**src/rtl/bytecode_predecoder_if.sv**
```systemverilog
// Handshake and record bus of the bytecode predecoder: byte input side,
// flush control and decoded-record output side.
interface bytecode_predecoder_if #(
  parameter int DATA_W = 32,
  parameter int PC_W   = 16
) ();
  logic              in_valid;
  logic [7:0]        in_byte;
  logic              in_ready;
  logic              flush;
  logic [PC_W-1:0]   flush_pc;
  logic              out_valid;
  logic              out_ready;
  logic [7:0]        out_opcode;
  logic [1:0]        out_len;
  logic [PC_W-1:0]   out_pc;
  logic [7:0]        out_index;
  logic [DATA_W-1:0] out_operand;
  logic [PC_W-1:0]   out_target;
  logic              out_isbranch;
  logic              out_illegal;

  modport master (
    output in_valid, in_byte, flush, flush_pc, out_ready,
    input  in_ready, out_valid, out_opcode, out_len, out_pc, out_index,
           out_operand, out_target, out_isbranch, out_illegal
  );

  modport slave (
    input  in_valid, in_byte, flush, flush_pc, out_ready,
    output in_ready, out_valid, out_opcode, out_len, out_pc, out_index,
           out_operand, out_target, out_isbranch, out_illegal
  );
endinterface

```
**src/rtl/bytecode_predecoder.sv**
```systemverilog
// JVM-style bytecode predecoder: assembles 1..3 byte instructions from a byte
// stream and queues fully decoded records in a small FIFO.
module bytecode_predecoder #(
  parameter int DATA_W = 32,
  parameter int PC_W   = 16,
  parameter int DEPTH  = 2
) (
  input  logic                 clk,
  input  logic                 rst_n,
  bytecode_predecoder_if.slave bus
);
  localparam int AW = $clog2(DEPTH);
  localparam int CW = AW + 1;

  typedef struct packed {
    logic [7:0]        opcode;
    logic [1:0]        len;
    logic [PC_W-1:0]   pc;
    logic [7:0]        index;
    logic [DATA_W-1:0] operand;
    logic [PC_W-1:0]   target;
    logic              isbranch;
    logic              illegal;
  } rec_t;

  typedef enum logic [1:0] {S_OP, S_ARG1, S_ARG2} state_t;

  function automatic logic op_legal(input logic [7:0] op);
    return op inside {8'h00, [8'h02:8'h08], [8'h10:8'h12], 8'h15,
                      [8'h1A:8'h1D], [8'h2A:8'h2E], 8'h33, 8'h36,
                      [8'h3B:8'h3E], [8'h4B:8'h4F], 8'h54, 8'h57, 8'h59,
                      8'h60, 8'h64, 8'h68, 8'h6C, 8'h70, 8'h74, 8'h78,
                      8'h7A, 8'h7E, 8'h80, 8'h82, 8'h84, [8'h99:8'hA4],
                      8'hA7, 8'hAC, 8'hB0, 8'hB1};
  endfunction

  function automatic logic [1:0] op_len(input logic [7:0] op);
    if (!op_legal(op))
      return 2'd1;
    else if (op inside {8'h10, 8'h12, 8'h15, 8'h36})
      return 2'd2;
    else if (op inside {8'h11, 8'h84, [8'h99:8'hA4], 8'hA7})
      return 2'd3;
    else
      return 2'd1;
  endfunction

  function automatic logic op_branch(input logic [7:0] op);
    return op inside {[8'h99:8'hA4], 8'hA7};
  endfunction

  // Builds the full record from the opcode and whichever argument bytes exist;
  // missing argument bytes are passed as zero.
  function automatic rec_t build(input logic [7:0] op, input logic [7:0] a1,
                                 input logic [7:0] a2, input logic [PC_W-1:0] pc);
    rec_t              r;
    logic signed [15:0] imm16;
    logic signed [7:0]  s1;
    logic signed [7:0]  s2;
    logic signed [7:0]  k;
    r      = '0;
    r.opcode = op;
    r.pc     = pc;
    r.len    = op_len(op);
    imm16  = signed'({a1, a2});
    s1     = signed'(a1);
    s2     = signed'(a2);
    k      = signed'(8'(op - 8'd3));
    if (!op_legal(op)) begin
      r.illegal = 1'b1;
    end else begin
      if (op inside {[8'h02:8'h08]}) r.operand = DATA_W'(k);
      else if (op == 8'h10)          r.operand = DATA_W'(s1);
      else if (op == 8'h11)          r.operand = DATA_W'(imm16);
      else if (op == 8'h12)          r.operand = DATA_W'(a1);
      else if (op == 8'h84)          r.operand = DATA_W'(s2);

      if (op inside {8'h15, 8'h36, 8'h84})                r.index = a1;
      else if (op inside {[8'h1A:8'h1D], [8'h2A:8'h2D]})  r.index = {6'd0, 2'(op[1:0] - 2'd2)};
      else if (op inside {[8'h3B:8'h3E]})                 r.index = 8'(op - 8'h3B);
      else if (op inside {[8'h4B:8'h4E]})                 r.index = 8'(op - 8'h4B);

      if (op_branch(op)) begin
        r.isbranch = 1'b1;
        r.target   = PC_W'(pc + PC_W'(imm16));
      end
    end
    return r;
  endfunction

  state_t            state_q, state_d;
  logic [PC_W-1:0]   pc_q;
  logic [PC_W-1:0]   op_pc_q;
  logic [7:0]        op_q;
  logic [7:0]        a1_q;
  logic              run_q;
  rec_t              mem [DEPTH];
  logic [AW-1:0]     wr_ptr, rd_ptr;
  logic [CW-1:0]     count;

  logic              accept, push, pop, latch_op, latch_a1;
  rec_t              push_rec;
  rec_t              head;

  // run_q keeps in_ready low throughout reset and the release cycle.
  assign bus.in_ready  = run_q && (count < CW'(DEPTH)) && !bus.flush;
  assign bus.out_valid = (count != '0);
  assign accept        = bus.in_valid && bus.in_ready;
  assign pop           = bus.out_valid && bus.out_ready && !bus.flush;

  always_comb begin
    state_d  = state_q;
    push     = 1'b0;
    latch_op = 1'b0;
    latch_a1 = 1'b0;
    push_rec = build(bus.in_byte, 8'd0, 8'd0, pc_q);
    unique case (state_q)
      S_OP: begin
        if (accept) begin
          latch_op = 1'b1;
          if (op_len(bus.in_byte) == 2'd1) push = 1'b1;
          else                             state_d = S_ARG1;
        end
      end
      S_ARG1: begin
        push_rec = build(op_q, bus.in_byte, 8'd0, op_pc_q);
        if (accept) begin
          latch_a1 = 1'b1;
          if (op_len(op_q) == 2'd2) begin
            push    = 1'b1;
            state_d = S_OP;
          end else begin
            state_d = S_ARG2;
          end
        end
      end
      S_ARG2: begin
        push_rec = build(op_q, a1_q, bus.in_byte, op_pc_q);
        if (accept) begin
          push    = 1'b1;
          state_d = S_OP;
        end
      end
      default: state_d = S_OP;
    endcase
  end

  always_ff @(posedge clk or negedge rst_n) begin
    if (!rst_n)         state_q <= S_OP;
    else if (bus.flush) state_q <= S_OP;
    else                state_q <= state_d;
  end

  always_ff @(posedge clk or negedge rst_n) begin
    if (!rst_n) begin
      run_q   <= 1'b0;
      pc_q    <= '0;
      op_pc_q <= '0;
      op_q    <= '0;
      a1_q    <= '0;
      wr_ptr  <= '0;
      rd_ptr  <= '0;
      count   <= '0;
      for (int unsigned i = 0; i < DEPTH; i++) mem[i] <= '0;
    end else begin
      run_q <= 1'b1;
      if (bus.flush) begin
        pc_q   <= bus.flush_pc;
        wr_ptr <= '0;
        rd_ptr <= '0;
        count  <= '0;
      end else begin
        if (accept)   pc_q <= PC_W'(pc_q + PC_W'(1));
        if (latch_op) begin
          op_q    <= bus.in_byte;
          op_pc_q <= pc_q;
        end
        if (latch_a1) a1_q <= bus.in_byte;
        if (push) begin
          mem[wr_ptr] <= push_rec;
          wr_ptr      <= AW'(wr_ptr + AW'(1));
        end
        if (pop) rd_ptr <= AW'(rd_ptr + AW'(1));
        if (push && !pop)      count <= CW'(count + CW'(1));
        else if (!push && pop) count <= CW'(count - CW'(1));
      end
    end
  end

  assign head             = mem[rd_ptr];
  assign bus.out_opcode   = head.opcode;
  assign bus.out_len      = head.len;
  assign bus.out_pc       = head.pc;
  assign bus.out_index    = head.index;
  assign bus.out_operand  = head.operand;
  assign bus.out_target   = head.target;
  assign bus.out_isbranch = head.isbranch;
  assign bus.out_illegal  = head.illegal;
endmodule
```
**src/flat_wrapper.sv**
```systemverilog
// flat-port wrapper written by rule: the top's interface ports become plain ports
module bytecode_predecoder_flat 
#(
  parameter int DATA_W = 32,
  parameter int PC_W   = 16,
  parameter int DEPTH  = 2
)
  (clk, rst_n, bus_in_valid, bus_in_byte, bus_flush, bus_flush_pc, bus_out_ready, bus_in_ready, bus_out_valid, bus_out_opcode, bus_out_len, bus_out_pc, bus_out_index, bus_out_operand, bus_out_target, bus_out_isbranch, bus_out_illegal);
  bytecode_predecoder_if #(.DATA_W(DATA_W), .PC_W(PC_W)) bus_i ();
  input  logic clk;
  input  logic rst_n;
  input wire logic [$bits(bus_i.in_valid)-1:0] bus_in_valid;
  input wire logic [$bits(bus_i.in_byte)-1:0] bus_in_byte;
  input wire logic [$bits(bus_i.flush)-1:0] bus_flush;
  input wire logic [$bits(bus_i.flush_pc)-1:0] bus_flush_pc;
  input wire logic [$bits(bus_i.out_ready)-1:0] bus_out_ready;
  output wire logic [$bits(bus_i.in_ready)-1:0] bus_in_ready;
  output wire logic [$bits(bus_i.out_valid)-1:0] bus_out_valid;
  output wire logic [$bits(bus_i.out_opcode)-1:0] bus_out_opcode;
  output wire logic [$bits(bus_i.out_len)-1:0] bus_out_len;
  output wire logic [$bits(bus_i.out_pc)-1:0] bus_out_pc;
  output wire logic [$bits(bus_i.out_index)-1:0] bus_out_index;
  output wire logic [$bits(bus_i.out_operand)-1:0] bus_out_operand;
  output wire logic [$bits(bus_i.out_target)-1:0] bus_out_target;
  output wire logic [$bits(bus_i.out_isbranch)-1:0] bus_out_isbranch;
  output wire logic [$bits(bus_i.out_illegal)-1:0] bus_out_illegal;
  assign bus_i.in_valid = bus_in_valid;
  assign bus_i.in_byte = bus_in_byte;
  assign bus_i.flush = bus_flush;
  assign bus_i.flush_pc = bus_flush_pc;
  assign bus_i.out_ready = bus_out_ready;
  assign bus_in_ready = bus_i.in_ready;
  assign bus_out_valid = bus_i.out_valid;
  assign bus_out_opcode = bus_i.out_opcode;
  assign bus_out_len = bus_i.out_len;
  assign bus_out_pc = bus_i.out_pc;
  assign bus_out_index = bus_i.out_index;
  assign bus_out_operand = bus_i.out_operand;
  assign bus_out_target = bus_i.out_target;
  assign bus_out_isbranch = bus_i.out_isbranch;
  assign bus_out_illegal = bus_i.out_illegal;
  bytecode_predecoder #(.DATA_W(DATA_W), .PC_W(PC_W), .DEPTH(DEPTH)) u_core (.clk(clk), .rst_n(rst_n), .bus(bus_i));
endmodule
```
**config.mk**
```make
export PLATFORM = asap7
export DESIGN_NAME = bytecode_predecoder_flat
export DESIGN_NICKNAME = d
export VERILOG_FILES = /design/src/rtl/bytecode_predecoder_if.sv /design/src/rtl/bytecode_predecoder.sv /design/src/flat_wrapper.sv
export SDC_FILE = /design/constraint.sdc
export NUM_CORES = 1
export LEC_CHECK = 0
export BUFFER_PORTS_ARGS = -buffer_cell BUFx2_ASAP7_75t_R
export CAP_MARGIN = 40
export CELL_PAD_IN_SITES_DETAIL_PLACEMENT = 0
export CELL_PAD_IN_SITES_GLOBAL_PLACEMENT = 1
export CORE_MARGIN = 2
export CORE_UTILIZATION = 49
export CORNER = TC
export DETAILED_ROUTE_END_ITERATION = 16
export PLACE_DENSITY = 0.95
export SLEW_MARGIN = 20
export SYNTH_ARGS = -nofsm -noshare
export SYNTH_HDL_FRONTEND = slang
export SYNTH_SLANG_ARGS = --single-unit
```
**constraint.sdc**
```tcl
# times in ps, capacitances in fF
create_clock -name clk -period 560 [get_ports clk]
set_clock_uncertainty 5 [all_clocks]
set_input_delay 112 -clock clk [delete_from_list [all_inputs] [get_ports clk]]
set_output_delay 112 -clock clk [all_outputs]
set_load 1 [all_outputs]
```
==> Implementation_results.wiki <==
{| class="wikitable"
! Metric !! Value
|-
| Status || complete, no violations
|-
| HPWL Detailed || 3310 um
|-
| Total of endpoints with negative setup slack in the final report || 0
|-
| Slew Limit Fails || 0
|-
| Number of flip-flops and latches in the synthesized netlist || 191
|-
| Register-to-register path setup slack || 76 ps
|-
| Highest metal layer used by the detailed router || M5
|-
| Clock tree sinks || 191
|-
| Post-placement cell count || 1773
|-
| Path depth of the worst reg2reg path || 10
|-
| Crit. End Element || primary output
|-
| Filler Cells Inserted || 1939
|-
| Simple-gate area share of the yosys netlist || 20.8%
|-
| Global-route wire length before repair || 6830 um
|-
| End-of-flow core utilization || 55.9%
|-
| Via count of the first global-routing pass || 12300
|-
| Area share of the largest cell type after synthesis || 38.8%
|-
| Tightest Hold Check Type || in2async
|-
| Transition at the pin with the smallest max-transition slack || 221 ps
|-
| Wire length the detailed router placed on M2 || 1580 um
|-
| Antenna cell count || 0
|-
| Largest family of logic cells by synthesized area || compound AO/OA/AOI/OAI gates
|-
| Number of buffers inserted by post-CTS setup repair || 0
|-
| Port Buffer Count || 114
|-
| Adder and majority cell fraction of the synthesized area || 0.962%
|-
| CP required || 443 ps
|-
| Avg Synthesized Cell Area || 0.133 sq um
|-
| Overall fraction of global-route tracks in use || 9.50%
|-
| Core outline area || 373 sq um
|-
| Source-to-sink clock delay at the later pin of the worst-skew pair || 90 ps
|-
| Die outline width || 23.5 um
|-
| DRC Markers || 0
|-
| Launch instance of the worst register-to-register path || u_core.op_q[1]
|-
| GR Overflow Total || 0
|-
| Number of cells upsized or downsized after cts || 0
|-
| Deepest level of the CTS H-tree || 4
|-
| WHS || 26.0 ps
|-
| Layout Area Growth over Synthesis || 11.8%
|-
| CTS Root Cell || BUFx4
|-
| Post-synth top area cell || DFFASRHQNx1
|-
| Highest fanout seen on the critical path || 44
|-
| IR Drop Worst-Case VDD || 2420 uV
|-
| Number of DRC markers in iteration 0 || 379
|-
| Worst Setup Path Type || reg2out
|-
| Prevailing post-synth register cell || DFFASRHQNx1
|-
| Slew headroom || 31.0%
|-
| Yosys warnings || 1
|-
| Area of the die || 552 sq um
|-
| Clock tree from TritonCTS || built
|-
| Post-Route Setup TNS || 0 ps
|-
| Initial Util || 50.0%
|-
| Total of hold buffers inserted after clock tree synthesis || 0
|-
| Routed vias || 14100
|-
| P per Cell Area || 6800 nW/um^2
|-
| Detailed-routed wire length on M3 || 2120 um
|-
| Portion of the post-synthesis area used by sequential elements || 38.8%
|-
| Final std cells w/o fill || 1805
|-
| Number of clock buffers inserted by TritonCTS || 17
|-
| Type of origin of the critical path || flip-flop
|-
| Fraction of registers with async set or reset after synthesis || 100%
|-
| Number of iterations in the first detailed-routing pass || 4
|-
| Post-route fraction of the period consumed by the critical path || 90.3%
|-
| Post-synthesis instance area || 186 sq um
|-
| Final estimated routing congestion in global placement || 0.590
|-
| Share of final-layout standard cells stronger than drive strength 1 || 36.0%
|-
| Row count || 71
|-
| Cells after synthesis || 1406
|-
| Highest achievable clock rate || 1980 MHz
|-
| Number of top-level pins || 115
|-
| Vias/cell || 7.81
|-
| Longest Clk Path Bufs || 2
|-
| Height of the die || 23.5 um
|-
| Final number of hold-violating endpoints || 0
|-
| Compound-gate portion of the synthesized area || 27.6%
|-
| Total length of routed M4 wires || 637 um
|-
| Count of nets left with antenna violations after detail routing || 0
|-
| Cell types occupying the most area after synthesis || DFFASRHQNx1 (39%), OA21x2 (11%), NAND2x1 (8.8%)
|-
| Xor and xnor fraction of the mapped netlist area || 3.70%
|-
| Data arrival time of the worst path || 389 ps
|-
| Netlist cell types || 40
|-
| Pin count of the biggest net entering global routing || 85
|-
| Count of maximum capacitance violations || 0
|-
| Time the final worst path needs with I/O delays and setup || 506 ps
|-
| Leakage Power || 152 nW
|-
| Reg clk slew, reported paths || 18 ps
|-
| R2r endpoint || u_core.mem[30]
|-
| Layout Nets || 1682
|-
| Routed WL || 4430 um
|-
| Unrepaired setup endpoints after global routing || no
|-
| WL per Instance || 2.46 um
|}
-- where the power goes --
part / internal (mW) / switching, mW
clock network: 0.161 / 0.164
logic: 0.296 / 0.251
registers: 0.463 / 0.0814
-- cells in the final DEF (no fill, tap or decap), types with 9 or more instances in the layout --
cell / count
XNOR2x2: 20
AO32x1: 18
OR3x1: 43
NOR2x1: 14
AOI21x1: 42
OA21x2: 194
OR4x1: 13
DFFASRHQNx1: 191
OAI21x1: 9
AO221x1: 9
AND3x1: 34
AND2x2: 91
INVx1: 142
BUFx3: 28
AO21x1: 106
OA211x2: 32
BUFx10: 19
AO22x1: 17
BUFx6f: 9
OR2x2: 21
AND4x1: 17
NAND2x1: 187
MAJx2: 9
BUFx2: 114
XOR2x2: 23
TIEHIx1: 192
-- kinds of logic (layout without fill, tap and decap cells) --
kind of cell    count (synthesis)  in the layout
buf+inv                       259            325
simple gates                  433            433
flops                         191            191
other cells                     1            192
xor+xnor                       43             43
fa+ha+maj                      12             12
compound gates                467            467
-- cell type report --
| type | count | area [sq um] | share of cell area, % |
|---|---|---|---|
| inverters | 142 | 6.21 | 2.98 |
| repair buffers | 151 | 12.1 | 5.82 |
| clock inverters | 11 | 1.95 | 0.938 |
| multi-input cells | 955 | 99.0 | 47.5 |
| tie cells | 192 | 8.40 | 4.03 |
| clock buffers | 21 | 4.05 | 1.95 |
| flip-flops and latches | 191 | 72.4 | 34.8 |
| well taps | 142 | 4.14 | 1.99 |
-- synth_stat cells, types with 12 or more instances --
master         n
OA21x2       194
DFFASRHQNx1  191
NAND2x1      187
INVx1        142
AO21x1       106
BUFx2        105
AND2x2        91
OR3x1         43
AOI21x1       42
AND3x1        34
OA211x2       32
XOR2x2        23
OR2x2         21
XNOR2x2       20
AO32x1        18
AND4x1        17
AO22x1        17
NOR2x1        14
OR4x1         13
BUFx3         12
-- per-layer routing --
layer / GRT usage (%) / vias up
M1: - / 5080
M2: 23.2 / 7779
M3: 18.5 / 1144
M4: 2.98 / 95
M5: 1.78 / 0
M6: 0 / 0
M7: 0 / -
-- metrics by stage --
step	worst slack (ps)	cell area [sq um]	power (mW)
after floorplan	76.8	195	0.985
after global placement	42.9	202	1.09
after detailed placement	36.8	202	1.10
after CTS	54.4	208	1.42
after global routing	39.7	208	1.47
final	54.3	208	1.42
-- flip-flops by register name, summed over array words and instances (netlist names), 2 cells and up --
name and cells:
u_core.pc_q 16, u_core.a1_q 8, u_core.count 2, u_core.op_q 8
u_core.mem 136, u_core.op_pc_q 16, u_core.state_q 2
-- worst max path at each step --
stage,endpoint,start,cells after the start
after detailed placement,u_core.mem[92],bus_in_byte[4],10
final,bus_out_operand[3],u_core.rd_ptr,4
after CTS,bus_out_operand[3],u_core.rd_ptr,4
after global routing,bus_out_operand[10],u_core.rd_ptr,4
after floorplan,u_core.mem[17],bus_in_byte[5],12
after global placement,u_core.mem[92],bus_in_byte[4],10
-- critical path, cell delays in order (launching register included) --
cell and delay, ps:
DFFASRHQNx1 118, BUFx3 81, NAND2x1 33, OA21x2 26, BUFx2 20
Power figures use the tool's default switching activity.
